`src/rtl/pwm_guard_multi_if.sv`:
```
`default_nettype none
// ============================================================================
// pwm_guard_multi_if : register/pin bundle between Nios PIO exports, the
// PWM guard and the actuator pins.  Rev 1.0
// ============================================================================
interface pwm_guard_multi_if #(
  parameter int NCH   = 4,
  parameter int CNT_W = 32
);
  logic [CNT_W-1:0]     period;
  logic [NCH*CNT_W-1:0] duty;
  logic [NCH-1:0]       src_sel;
  logic                 stop;
  logic [NCH-1:0]       pwm_in;
  logic [NCH-1:0]       pwm_out;
  logic [NCH*CNT_W-1:0] meas_high;
  logic [NCH-1:0]       meas_valid;
  logic [NCH-1:0]       lost;

  modport master (
    output period, duty, src_sel, stop, pwm_in,
    input  pwm_out, meas_high, meas_valid, lost
  );

  modport slave (
    input  period, duty, src_sel, stop, pwm_in,
    output pwm_out, meas_high, meas_valid, lost
  );
endinterface
`default_nettype wire

```
`src/rtl/pwm_guard_multi.sv`:
```
`default_nettype none
// ============================================================================
// pwm_guard_multi : NCH-channel PWM on a shared period counter, with input
// pulse-width capture and loss-of-signal failsafe duty.  Rev 1.0
// ============================================================================
module pwm_guard_multi #(
  parameter int NCH           = 4,
  parameter int CNT_W         = 32,
  parameter int TIMEOUT       = 1000000,
  parameter int FAILSAFE_DUTY = 0
) (
  input  wire logic        clk_clk,
  input  wire logic        reset_reset_n,
  pwm_guard_multi_if.slave bus
);
  localparam int                IDLE_W     = $clog2(TIMEOUT + 1);
  localparam logic [IDLE_W-1:0] C_TIMEOUT  = IDLE_W'(TIMEOUT);
  localparam logic [IDLE_W-1:0] C_IDLE_SET = IDLE_W'(TIMEOUT - 1);
  localparam logic [CNT_W-1:0]  C_FAILSAFE = CNT_W'(FAILSAFE_DUTY);

  logic [CNT_W-1:0] cnt_q, cnt_d, period_sh_q;
  logic             stop_q;
  logic             short_per, wrap, load, run;

  // stop_q marks the release cycle: shadows reload there and outputs stay low
  always_comb begin
    short_per = (period_sh_q < CNT_W'(2));
    wrap      = !bus.stop && !short_per && (cnt_q == period_sh_q - CNT_W'(1));
    load      = short_per || (!bus.stop && (stop_q || wrap));
    run       = !bus.stop && !stop_q && !short_per;
    cnt_d     = (run && !wrap) ? cnt_q + CNT_W'(1) : '0;
  end

  always_ff @(posedge clk_clk or negedge reset_reset_n) begin
    if (!reset_reset_n) begin
      cnt_q       <= '0;
      period_sh_q <= '0;
      stop_q      <= 1'b0;
    end else begin
      cnt_q  <= cnt_d;
      stop_q <= bus.stop;
      if (load) period_sh_q <= bus.period;
    end
  end

  logic [NCH-1:0]       pwm_out_w, meas_valid_w, lost_w;
  logic [NCH*CNT_W-1:0] meas_high_w;

  for (genvar i = 0; i < NCH; i++) begin : g_ch
    logic [2:0]        sync_q;
    logic [CNT_W-1:0]  duty_sh_q, hcnt_q, meas_q, duty_eff;
    logic [IDLE_W-1:0] idle_q;
    logic              armed_q, valid_q, lost_q, out_q;
    logic              rise, fall;

    always_comb begin
      rise     = sync_q[1] & ~sync_q[2];
      fall     = ~sync_q[1] & sync_q[2];
      duty_eff = bus.duty[i*CNT_W +: CNT_W];
      if (bus.src_sel[i]) duty_eff = lost_q ? C_FAILSAFE : meas_q;
    end

    // sync_q[1:0] is the synchroniser, sync_q[2] the edge-detect history
    always_ff @(posedge clk_clk or negedge reset_reset_n) begin
      if (!reset_reset_n) begin
        sync_q    <= '0;
        duty_sh_q <= '0;
        hcnt_q    <= '0;
        meas_q    <= '0;
        idle_q    <= '0;
        armed_q   <= 1'b0;
        valid_q   <= 1'b0;
        lost_q    <= 1'b1;
        out_q     <= 1'b0;
      end else begin
        sync_q  <= {sync_q[1:0], bus.pwm_in[i]};
        out_q   <= run && (cnt_q < duty_sh_q);
        valid_q <= fall && armed_q;
        if (load) duty_sh_q <= duty_eff;

        if (rise)                           hcnt_q <= CNT_W'(1);
        else if (sync_q[1] && hcnt_q != '1) hcnt_q <= hcnt_q + CNT_W'(1);

        if (rise)              armed_q <= 1'b1;
        if (fall && armed_q)   meas_q  <= hcnt_q;

        if (rise)                     idle_q <= '0;
        else if (idle_q != C_TIMEOUT) idle_q <= idle_q + IDLE_W'(1);

        if (!rise && idle_q == C_IDLE_SET) lost_q <= 1'b1;
        else if (fall && armed_q)          lost_q <= 1'b0;
      end
    end

    assign pwm_out_w[i]                  = out_q;
    assign meas_valid_w[i]               = valid_q;
    assign lost_w[i]                     = lost_q;
    assign meas_high_w[i*CNT_W +: CNT_W] = meas_q;
  end

  assign bus.pwm_out    = pwm_out_w;
  assign bus.meas_valid = meas_valid_w;
  assign bus.lost       = lost_w;
  assign bus.meas_high  = meas_high_w;
endmodule
`default_nettype wire
```
`src/flat_wrapper.sv`:
```
// flat-port wrapper written by rule: the top's interface ports become plain ports
module pwm_guard_multi_flat 
#(
  parameter int NCH           = 4,
  parameter int CNT_W         = 32,
  parameter int TIMEOUT       = 1000000,
  parameter int FAILSAFE_DUTY = 0
)
  (clk_clk, reset_reset_n, bus_period, bus_duty, bus_src_sel, bus_stop, bus_pwm_in, bus_pwm_out, bus_meas_high, bus_meas_valid, bus_lost);
  pwm_guard_multi_if #(.NCH(NCH), .CNT_W(CNT_W)) bus_i ();
  input  wire logic clk_clk;
  input  wire logic reset_reset_n;
  input wire logic [$bits(bus_i.period)-1:0] bus_period;
  input wire logic [$bits(bus_i.duty)-1:0] bus_duty;
  input wire logic [$bits(bus_i.src_sel)-1:0] bus_src_sel;
  input wire logic [$bits(bus_i.stop)-1:0] bus_stop;
  input wire logic [$bits(bus_i.pwm_in)-1:0] bus_pwm_in;
  output wire logic [$bits(bus_i.pwm_out)-1:0] bus_pwm_out;
  output wire logic [$bits(bus_i.meas_high)-1:0] bus_meas_high;
  output wire logic [$bits(bus_i.meas_valid)-1:0] bus_meas_valid;
  output wire logic [$bits(bus_i.lost)-1:0] bus_lost;
  assign bus_i.period = bus_period;
  assign bus_i.duty = bus_duty;
  assign bus_i.src_sel = bus_src_sel;
  assign bus_i.stop = bus_stop;
  assign bus_i.pwm_in = bus_pwm_in;
  assign bus_pwm_out = bus_i.pwm_out;
  assign bus_meas_high = bus_i.meas_high;
  assign bus_meas_valid = bus_i.meas_valid;
  assign bus_lost = bus_i.lost;
  pwm_guard_multi #(.NCH(NCH), .CNT_W(CNT_W), .TIMEOUT(TIMEOUT), .FAILSAFE_DUTY(FAILSAFE_DUTY)) u_core (.clk_clk(clk_clk), .reset_reset_n(reset_reset_n), .bus(bus_i));
endmodule
```
`config.mk`:
```
export PLATFORM = ihp-sg13g2
export DESIGN_NAME = pwm_guard_multi_flat
export DESIGN_NICKNAME = d
export VERILOG_FILES = /design/src/rtl/pwm_guard_multi_if.sv /design/src/rtl/pwm_guard_multi.sv /design/src/flat_wrapper.sv
export SDC_FILE = /design/constraint.sdc
export NUM_CORES = 1
export LEC_CHECK = 0
export BUFFER_PORTS_ARGS = -buffer_cell sg13g2_buf_2
export CORE_MARGIN = 22
export CORE_UTILIZATION = 29
export DETAILED_ROUTE_END_ITERATION = 10
export GPL_ROUTABILITY_DRIVEN = 0
export PLACE_DENSITY = 0.43
export SLEW_MARGIN = 0
export SYNTH_ARGS = -nofsm -noshare
export SYNTH_HDL_FRONTEND = slang
export SYNTH_SLANG_ARGS = --single-unit
export TNS_END_PERCENT = 1
```
`constraint.sdc`:
```
create_clock -name clk_clk -period 3.55 [get_ports clk_clk]
set_input_delay 0.71 -clock clk_clk [delete_from_list [all_inputs] [get_ports clk_clk]]
set_output_delay 0.71 -clock clk_clk [all_outputs]
set_load 0.02 [all_outputs]
```
==> run_results.csv, run 1 <==
group,metric,value,unit
power_and_ir_drop,switching_share,18.6,%
sta,fmax,362,MHz
power_and_ir_drop,p_per_area,275,nW/um^2
setup_path,worstPathCellList,"nor3_2, nand4_1, nor4_2, nor2_1, or4_1, or4_1, o21ai_1, buf_2, buf_2, buf_1, buf_1, nor2_1, a21oi_2",
clock_network,clk_pin_slew,0.02,ns
drt,vias,23729,
sta,max_slew.worst_pin.slew,0.533,ns
setup_path,cp-start-kind,"register",
yosys,synth_area_leaders,"dfrbpq_1, nor2_1, mux2_1",
placement,portBuffers,310,
yosys,synth.top_cell.area_share,49.3,%
sta,setup_tns,0,ns
min_path,hold_end,"u_core.g_ch[2].sync_q[1]",
drt,firstDrtPassIters,5,
run,drv_cap,0,
min_path,worstHoldStart,"u_core.g_ch[2].sync_q[0]",
sta,report.final.slew_viol_count,0,
clock_network,root_buffer,"buf_16",
sta,period_needed,2.76,ns
floorplanning,die_w,481,um
global_route,grt_usage,7.59,%
finish,drive_above_1_share,14.2,%
yosys,synthCells,3350,
drt,viasPerCell,6.52,
global_route,grt_max_degree,17,
floorplanning,initial_core_util,29.2,%
clock_network,htreeDepth,4,
clock_network,cts_hold_buf,0,
setup_path,r2r_slack,0.79,ns
finish,n_antenna_cell,0,
drt,antenna_left,0,
finish,area_growth,9.46,%
drt,drt_iter0_markers,1087,
sta,drv_fanout,1,
setup_path,rr_worst_depth,13,
floorplanning,num_io_pins,311,
drt,post_drt_wl_per_cell,37.7,um
power_and_ir_drop,leakage,8.38,uW
power_and_ir_drop,power_frac_clock,36.3,%
clock_network,cts_setup_buffers,0,
sta,fin_skew,0.0105,ns
setup_path,crit_arrival,2.98,ns
setup_path,endpoint_kind,"register",
yosys,yosysWarnings,1,
min_path,hold_path.class,"reg2reg",
yosys,ys_types,35,
min_path,worstHoldPathCells,0,
clock_network,clkSinkCount,557,
power_and_ir_drop,pwr-share-comb,7.4,%
sta,rsz0062_at_grt,"false",
power_and_ir_drop,ir_worst_vdd,5.06,mV
floorplanning,die_y,481,um
yosys,syn-num-nets,3521,
global_route,antenna_found_initial,0,
power_and_ir_drop,fin_total_pwr,16700,uW
setup_path,max_stage_delay,0.46,ns
clock_network,cts-resized-gates,0,
floorplanning,taps,0,
yosys,post-synth-top-area-cell,"dfrbpq_1",
yosys,synth_area,55400,um^2
global_route,overflow,0,
outcome,violations,"max-fanout violations",
floorplanning,rows,115,
floorplanning,coreArea,190000,um^2
setup_path,crit_required,3.77,ns
sta,hold_viol,0,
drt,wl,137,mm
sta,setup_violations,0,
placement,dp_hpwl,109,mm
outcome,status,"finished with violations",
setup_path,cp_slowest_cell,"nand4_1",
clock_network,worstSkewPairLatency,0.35,ns
setup_path,path_class,"reg2reg",
sta,period_share,77.8,%
finish,nets,3802,
power_and_ir_drop,switchingPower,3100,uW
clock_network,cts_tree,"done",
floorplanning,die-area,231000,um^2
setup_path,r2r-end,"u_core.g_ch[0].duty_sh_q[30]",
power_and_ir_drop,p_int,13600,uW
clock_network,cts_buffers,87,
setup_path,critPathMaxFanout,8,
power_and_ir_drop,p_seq_share,56.4,%
setup_path,worstSetupStartpoint,"u_core.period_sh_q[11]",
clock_network,clockBufferDepth,3,
setup_path,r2r_start,"u_core.period_sh_q[11]",
global_route,grt_pass1_vias,24882,
global_route,grt_pass1_wl,197,mm
yosys,ys_seq_area_share,49.3,%
yosys,synth.avg_cell_area,16.5,um^2
yosys,synthFlopType,"dfrbpq_1",
drt,post-route-drc-count,0,
sta,slew_headroom,78.8,%
yosys,synth_seq_cells,557,
-- power by group through the flow --
stage / clock [uW] / sequential [uW] / combinational [uW]
6_report: 6040 / 9390 / 1230
5_1_grt: 6380 / 9450 / 1370
4_1_cts: 6130 / 9400 / 1250
3_5_place_dp: 0 / 9470 / 1240
3_3_place_gp: 0 / 9470 / 1240
2_1_floorplan: 0 / 9280 / 946
-- stage by stage --
step / hold slack [ns] / util (%) / cell area, um^2 / std cells / worst slack, ns
4_1_cts: 0.194 / 31.9 / 60600 / 3640 / 0.793
3_5_place_dp: 0.187 / 29.6 / 56200 / 3542 / 0.817
3_3_place_gp: 0.186 / 29.6 / 56200 / 3542 / 0.808
5_1_grt: 0.199 / 31.9 / 60600 / 3640 / 0.513
2_1_floorplan: 0.184 / - / 55400 / 3350 / 1.52
6_report: 0.195 / 31.9 / 60600 / 3640 / 0.789
-- sequential cells by signal, indices dropped and copies added, names as in the netlist --
| name | count |
|---|---|
| u_core.g_ch.idle_q | 80 |
| u_core.g_ch.valid_q | 4 |
| u_core.g_ch.meas_q | 128 |
| u_core.g_ch.hcnt_q | 128 |
| u_core.cnt_q | 32 |
| u_core.g_ch.lost_q | 4 |
| u_core.period_sh_q | 32 |
| u_core.g_ch.sync_q | 12 |
| u_core.g_ch.out_q | 4 |
| u_core.stop_q | 1 |
| u_core.g_ch.armed_q | 4 |
| u_core.g_ch.duty_sh_q | 128 |
-- cells in the mapped netlist (80+ instances only) --
| library cell | number |
|---|---|
| xnor2_1 | 104 |
| nand2_1 | 206 |
| xor2_1 | 89 |
| a22oi_1 | 174 |
| nor2_1 | 396 |
| mux2_1 | 133 |
| o21ai_1 | 246 |
| buf_1 | 292 |
| nand2b_1 | 82 |
| nand3_1 | 101 |
| a21oi_2 | 80 |
| inv_1 | 163 |
| a21oi_1 | 139 |
| dfrbpq_1 | 557 |
-- final cells by class --
class	instances	area (um^2)
multi-input cells	2214	23000
flip-flops and latches	557	27300
repair buffers	608	5020
clock buffers	98	4420
inverters	163	887
fillers	12486	129000
-- cell families (layout without fill, tap and decap cells) --
logic type,Yosys count,in the layout,share of synthesized area [%]
buffers and inverters,579,869,9.19
and+or+nand+nor,1199,1199,19.1
xor gates and xnor gates,193,193,5.06
AOI/OAI and AO/OA,689,689,13.0
DFF,557,557,49.3
muxes,133,133,4.36
-- worst max-delay path by stage --
stage,endpoint,slack [ns],cells after the start
floorplan,u_core.period_sh_q[12],1.52,14
global placement,u_core.g_ch[0].duty_sh_q[31],0.81,14
detailed placement,u_core.period_sh_q[8],0.82,14
CTS,u_core.period_sh_q[8],0.79,14
global route,u_core.period_sh_q[8],0.51,14
finish,u_core.g_ch[0].duty_sh_q[30],0.79,13
-- critical path, delay by kind of cell, from the launching register on --
kind	cells	cell delay (ns)
AND/OR/NAND/NOR	7	1.50
flip-flops	1	0.23
buffers and inverters	4	0.68
AO/OA/AOI/OAI	2	0.21
-- layout by cell type, fill, tap and decap left out --
master	Yosys	routed
or3_1	3	3
a21oi_1	139	139
buf_2	63	324
nor4_2	6	6
nor3_1	79	79
nor4_1	48	48
mux2_1	133	133
or2_1	16	16
nor2_2	1	1
nand2_1	206	206
a221oi_1	22	22
o21ai_1	246	246
nor2b_1	48	48
or4_1	13	13
nand2b_1	82	82
nand3b_1	17	17
dfrbpq_1	557	557
a21o_1	28	28
and4_1	33	33
xor2_1	89	89
nor3_2	5	5
xnor2_1	104	104
inv_1	163	163
nand4_1	66	66
and3_1	36	36
and2_1	42	42
nor2_1	396	396
a21oi_2	80	80
buf_8	28	2
nand3_1	101	101
nand2_2	1	1
buf_1	292	283
buf_16	12	97
a22oi_1	174	174
-- metal layers --
layer,vias up,wire (um),track usage (%)
Metal5,-,41,0
Metal4,6,2360,0.137
Metal3,264,62800,12.7
Metal2,11110,72200,18.0
Metal1,12349,-,-
(Power assumes the default switching activity.)
==> run 2: changes to the inputs <==
--- a/config.mk
+++ b/config.mk
@@ -10,7 +10,7 @@
 export CORE_UTILIZATION = 29
 export DETAILED_ROUTE_END_ITERATION = 10
 export GPL_ROUTABILITY_DRIVEN = 0
-export PLACE_DENSITY = 0.43
+export PLACE_DENSITY = 0.45
 export SLEW_MARGIN = 0
 export SYNTH_ARGS = -nofsm -noshare
 export SYNTH_HDL_FRONTEND = slang
==> constraint.sdc (replaced) <==
create_clock -name clk_clk -period 2.48 [get_ports clk_clk]
set_input_delay 0.496 -clock clk_clk [delete_from_list [all_inputs] [get_ports clk_clk]]
set_output_delay 0.496 -clock clk_clk [all_outputs]
set_load 0.02 [all_outputs]
==> run 2 against run 1 <==
Net effect: the run still ends with max-fanout violations unresolved; largest power group unchanged; sequential cell count unchanged; maximum frequency up 19%; count of clock-buffer cells in the layout shrank 1; via count increased by 1.9%; largest cell class unchanged; critical path depth unchanged; total power increased by 43%; clock skew grew 0.0018 ns; final cell count rose by 2.3%; worst hold slack got worse by 0.0039 ns; clock power is 43% higher.
==> run_results.csv, run 2 (same netlist as run 1, synthesis figures left out) <==
group,metric,value,unit
setup_path,crit_arrival,2.54,ns
drt,firstDrtPassIters,5,
drt,post-route-drc-count,0,
min_path,hold_path.class,"reg2reg",
finish,fin_area,61600,um^2
finish,final_cell_mix,"dfrbpq_1, nor2_1, buf_2",
sta,setup_violations,0,
clock_network,worstSkewPairLatency,0.35,ns
drt,viasPerCell,6.49,
global_route,grt_pass1_vias,24921,
finish,nets,3885,
clock_network,cts_tree,"done",
sta,period_share,93.2,%
setup_path,path_class,"reg2reg",
setup_path,cp-start-kind,"register",
finish,drive_above_1_share,15.2,%
sta,rsz0062_at_grt,"true",
floorplanning,taps,0,
placement,placed_area,57100,um^2
clock_network,root_buffer,"buf_16",
finish,top_regs,"u_core.g_ch.duty_sh_q: 128 flops, u_core.g_ch.hcnt_q: 128 flops, u_core.g_ch.meas_q: 128 flops",
drt,wl,138,mm
global_route,grt_usage,7.63,%
sta,max_slew.worst_pin.slew,0.529,ns
outcome,violations,"max-fanout violations",
finish,n_antenna_cell,0,
drt,highest_layer,"Metal4",
global_route,antenna_found_initial,0,
power_and_ir_drop,leakage,8.34,uW
setup_path,critPathMaxFanout,8,
clock_network,htreeDepth,4,
floorplanning,die-area,231000,um^2
floorplanning,rows,115,
clock_network,cts_buffers,87,
power_and_ir_drop,p_per_area,387,nW/um^2
sta,layout_setup_ws,0.168,ns
setup_path,endpoint_kind,"register",
drt,wl_metal2,72.0,mm
placement,portBuffers,310,
global_route,grt_pass1_wl,198,mm
floorplanning,coreArea,190000,um^2
sta,report.final.slew_viol_count,0,
drt,drt_iter0_markers,887,
run,drv_cap,0,
drt,antenna_left,0,
sta,slew_headroom,78.9,%
sta,fmax,433,MHz
drt,metal4_length,2.74,mm
power_and_ir_drop,ir_worst_vdd,5.81,mV
clock_network,clkSinkCount,557,
sta,period_needed,2.31,ns
placement,dp_hpwl,111,mm
sta,fin_skew,0.0123,ns
finish,layout_commonest_cell,"dfrbpq_1",
sta,setup_tns,0,ns
placement,place_ws,0.0427,ns
floorplanning,initial_core_util,29.2,%
outcome,status,"finished with violations",
drt,dr_wl_metal3,63.6,mm
sta,hold_viol,0,
floorplanning,num_io_pins,311,
clock_network,clockBufferDepth,3,
clock_network,clk_pin_slew,0.03,ns
finish,area_growth,11.3,%
setup_path,crit_required,2.70,ns
sta,drv_fanout,1,
floorplanning,die_w,481,um
global_route,grt_max_degree,17,
global_route,overflow,0,
drt,post_drt_wl_per_cell,37.1,um
drt,vias,24172,
floorplanning,die_y,481,um
power_and_ir_drop,fin_total_pwr,23900,uW
run 2: path summary, 6_finish.rpt:
check | endpoint | slack [ns] | depth (start not counted) | from
min in group asynchronous | u_core.g_ch[1].valid_q | 0.58 | 2 | reset_reset_n
min | u_core.g_ch[3].sync_q[1] | 0.19 | 0 | u_core.g_ch[3].sync_q[0]
max in group asynchronous | u_core.g_ch[0].meas_q[14] | 1.29 | 5 | reset_reset_n
max reg2reg | u_core.g_ch[1].duty_sh_q[9] | 0.17 | 13 | u_core.period_sh_q[3]
max | u_core.g_ch[1].duty_sh_q[9] | 0.17 | 13 | u_core.period_sh_q[3]
min reg2reg | u_core.g_ch[3].sync_q[1] | 0.19 | 0 | u_core.g_ch[3].sync_q[0]
run 2: timing repair:
action                                  in CTS  in global routing
endpoints found under the setup margin       4                144
setup buffers                                0                  2
hold buffers                                 0                  0
pin swaps                                    0                  3
gates resized for setup                      1                  8
run 2: power by group:
part | switching, uW | total, uW | internal (uW)
logic | 1040 | 1850 | 803
clock network | 2930 | 8620 | 5680
registers | 473 | 13400 | 12900
run 2: layout make-up:
type	instances	area (um^2)
clock inverter	2	12.7
fill	12387	128000
sequential	557	27300
multi-input combinational	2214	23000
timing repair buffer	691	6000
inverter	163	887
clock buffer	97	4400
run 2: layer usage:
layer   up-vias  track usage, %
Metal5        -               0
Metal4        0           0.112
Metal3      344            12.7
Metal2    11309            18.2
Metal1    12519               -
run 2: critical path, cell delays in order, from the launching register on:
cell      delay (ns)
dfrbpq_1        0.22
or4_1           0.30
nor3_2          0.23
nand4_1         0.20
mux2_1          0.20
o21ai_1         0.07
or4_1           0.20
o21ai_1         0.09
buf_2           0.12
buf_4           0.14
buf_1           0.14
buf_2           0.16
nor2_1          0.07
a21oi_2         0.05
run 2: through the flow:
step / hold WS [ns] / utilization [%] / instances
2_1_floorplan: 0.184 / - / 3350
3_3_place_gp: 0.185 / 30.1 / 3623
3_5_place_dp: 0.185 / 30.1 / 3623
4_1_cts: 0.117 / 32.4 / 3722
5_1_grt: 0.109 / 32.5 / 3724
6_report: 0.191 / 32.5 / 3724
==> run 3: changes to the inputs <==
--- a/config.mk
+++ b/config.mk
@@ -11,6 +11,7 @@
 export DETAILED_ROUTE_END_ITERATION = 10
 export GPL_ROUTABILITY_DRIVEN = 0
 export PLACE_DENSITY = 0.45
+export REMOVE_ABC_BUFFERS = 1
 export SLEW_MARGIN = 0
 export SYNTH_ARGS = -nofsm -noshare
 export SYNTH_HDL_FRONTEND = slang
==> run 3 against run 2 <==
Net effect: wire length is 0.99% lower; count of clock-buffer cells in the layout is 1 higher; critical path type unchanged; highest routed layer is now Metal5; the run still ends with max-fanout violations unresolved; sequential power barely moved; utilization barely moved; first-iteration DRC count is 21% higher.
==> run_results.csv, run 3 (same netlist as run 1, synthesis figures left out) <==
group,metric,value,unit
outcome,status,"finished with violations",
outcome,violations,"max-fanout violations",
sta,fmax,418,MHz
finish,final_cells,3723,
finish,n_antenna_cell,0,
sta,fin_skew,0.0107,ns
finish,drive_above_1_share,15.4,%
floorplanning,num_io_pins,311,
finish,layout_commonest_cell,"dfrbpq_1",
drt,wl,137,mm
finish,area_growth,11.1,%
sta,report.final.slew_viol_count,0,
clock_network,worstSkewPairLatency,0.35,ns
drt,vias,23943,
floorplanning,die_y,481,um
setup_path,endpoint_kind,"register",
sta,period_needed,2.39,ns
drt,post_drt_wl_per_cell,36.8,um
clock_network,clockBufferDepth,3,
power_and_ir_drop,ir_worst_vdd,5.42,mV
global_route,grt_max_degree,17,
run,drv_cap,0,
drt,drt_iter0_markers,1076,
finish,final_cell_mix,"dfrbpq_1, nor2_1, buf_2",
sta,rsz0062_at_grt,"true",
sta,drv_fanout,1,
setup_path,crit_required,2.71,ns
sta,hold_viol,0,
sta,setup_violations,0,
sta,max_slew.worst_pin.slew,0.433,ns
setup_path,max_stage_delay,0.34,ns
clock_network,htreeDepth,4,
clock_network,clk_pin_slew,0.03,ns
finish,top_regs,"u_core.g_ch.duty_sh_q: 128 flops, u_core.g_ch.hcnt_q: 128 flops, u_core.g_ch.meas_q: 128 flops",
setup_path,path_class,"reg2reg",
clock_network,clkSinkCount,557,
setup_path,cp_slowest_cell,"nor4_1",
finish,final_util,32.4,%
setup_path,rr_worst_depth,12,
finish,fin_area,61500,um^2
setup_path,cp-start-kind,"register",
global_route,antenna_found_initial,0,
setup_path,path_buf_inv,4,
sta,slew_headroom,82.7,%
floorplanning,taps,0,
global_route,overflow,0,
placement,dp_hpwl,109,mm
setup_path,cp.depth,12,
clock_network,root_buffer,"buf_16",
drt,highest_layer,"Metal5",
placement,place_inst,3623,
power_and_ir_drop,p_per_area,388,nW/um^2
sta,period_share,96.6,%
floorplanning,rows,115,
min_path,worstHoldPathCells,0,
clock_network,cts_buffers,87,
global_route,grt_pass1_wl,195,mm
floorplanning,die_w,481,um
min_path,hold_path.class,"reg2reg",
drt,firstDrtPassIters,4,
clock_network,cts_tree,"done",
setup_path,crit_arrival,2.62,ns
placement,placed_area,57000,um^2
setup_path,worstPathCellList,"buf_1, nor4_1, nand2b_1, mux2_1, nor3_1, nand4_1, or4_1, o21ai_1, buf_4, buf_4, buf_1, mux2_1",
setup_path,critPathTopFamily,"simple AND/OR/NAND/NOR gates",
drt,wl_metal2,70.6,mm
drt,viasPerCell,6.43,
floorplanning,coreArea,190000,um^2
floorplanning,die-area,231000,um^2
floorplanning,initial_core_util,29.2,%
global_route,grt_usage,7.54,%
drt,post-route-drc-count,0,
global_route,grt_pass1_vias,24768,
power_and_ir_drop,leakage,8.34,uW
setup_path,critPathMaxFanout,8,
finish,nets,3885,
drt,metal4_length,2.12,mm
placement,portBuffers,310,
drt,antenna_left,0,
drt,dr_wl_metal3,64.2,mm
run 3: final cells by class:
type / count / area (um^2)
Fill cell: 12399 / 128000
Multi-Input combinational cell: 2214 / 23000
Clock buffer: 98 / 4420
Timing Repair Buffer: 691 / 5900
Sequential cell: 557 / 27300
Inverter: 163 / 887
run 3: worst paths after layout:
path                                               start                          end  slack [ns]
max in group asynchronous                  reset_reset_n    u_core.g_ch[3].hcnt_q[26]        1.26
worst min-delay path            u_core.g_ch[0].sync_q[0]     u_core.g_ch[0].sync_q[1]        0.19
worst max register to register     u_core.period_sh_q[3]       u_core.period_sh_q[13]        0.09
min in group asynchronous                  reset_reset_n  u_core.g_ch[1].duty_sh_q[1]        0.64
worst min register to register  u_core.g_ch[0].sync_q[0]     u_core.g_ch[0].sync_q[1]        0.19
worst max-delay path               u_core.period_sh_q[3]       u_core.period_sh_q[13]        0.09
run 3: worst reg2reg max path, stage by stage (launching register included):
cell	delay (ns)
dfrbpq_1	0.18
buf_1	0.10
nor4_1	0.34
nand2b_1	0.14
mux2_1	0.17
nor3_1	0.13
nand4_1	0.15
or4_1	0.23
o21ai_1	0.19
buf_4	0.20
buf_4	0.13
buf_1	0.13
mux2_1	0.18
run 3: power breakdown:
part	internal (uW)	total (uW)	switching (uW)
clock	5700	8620	2900
combinational	794	1820	1030
sequential	12900	13400	470
run 3: metal layers:
metal | up-vias | GRT usage (%)
Metal5 | - | 0
Metal4 | 2 | 0.0398
Metal3 | 296 | 12.9
Metal2 | 11119 | 17.7
Metal1 | 12526 | -
run 3: through the flow:
| stage | TNS (ns) | setup slack, ns | hold WS (ns) | power, uW |
|---|---|---|---|---|
| after floorplan | -1302.91 | -8.21 | 0.184 | 14600 |
| after global placement | 0 | 0.106 | 0.184 | 15400 |
| after detailed placement | 0 | 0.0123 | 0.184 | 15400 |
| after CTS | 0 | 0.0133 | 0.154 | 24000 |
| after global routing | -0.826 | -0.0453 | 0.140 | 24600 |
| final | 0 | 0.0853 | 0.189 | 23900 |
run 3: timing repair:
item                       in CTS  in global routing
hold buffers                    0                  0
setup endpoints to repair       0                184
resized for setup               0                 11
setup buffers                   0                  2
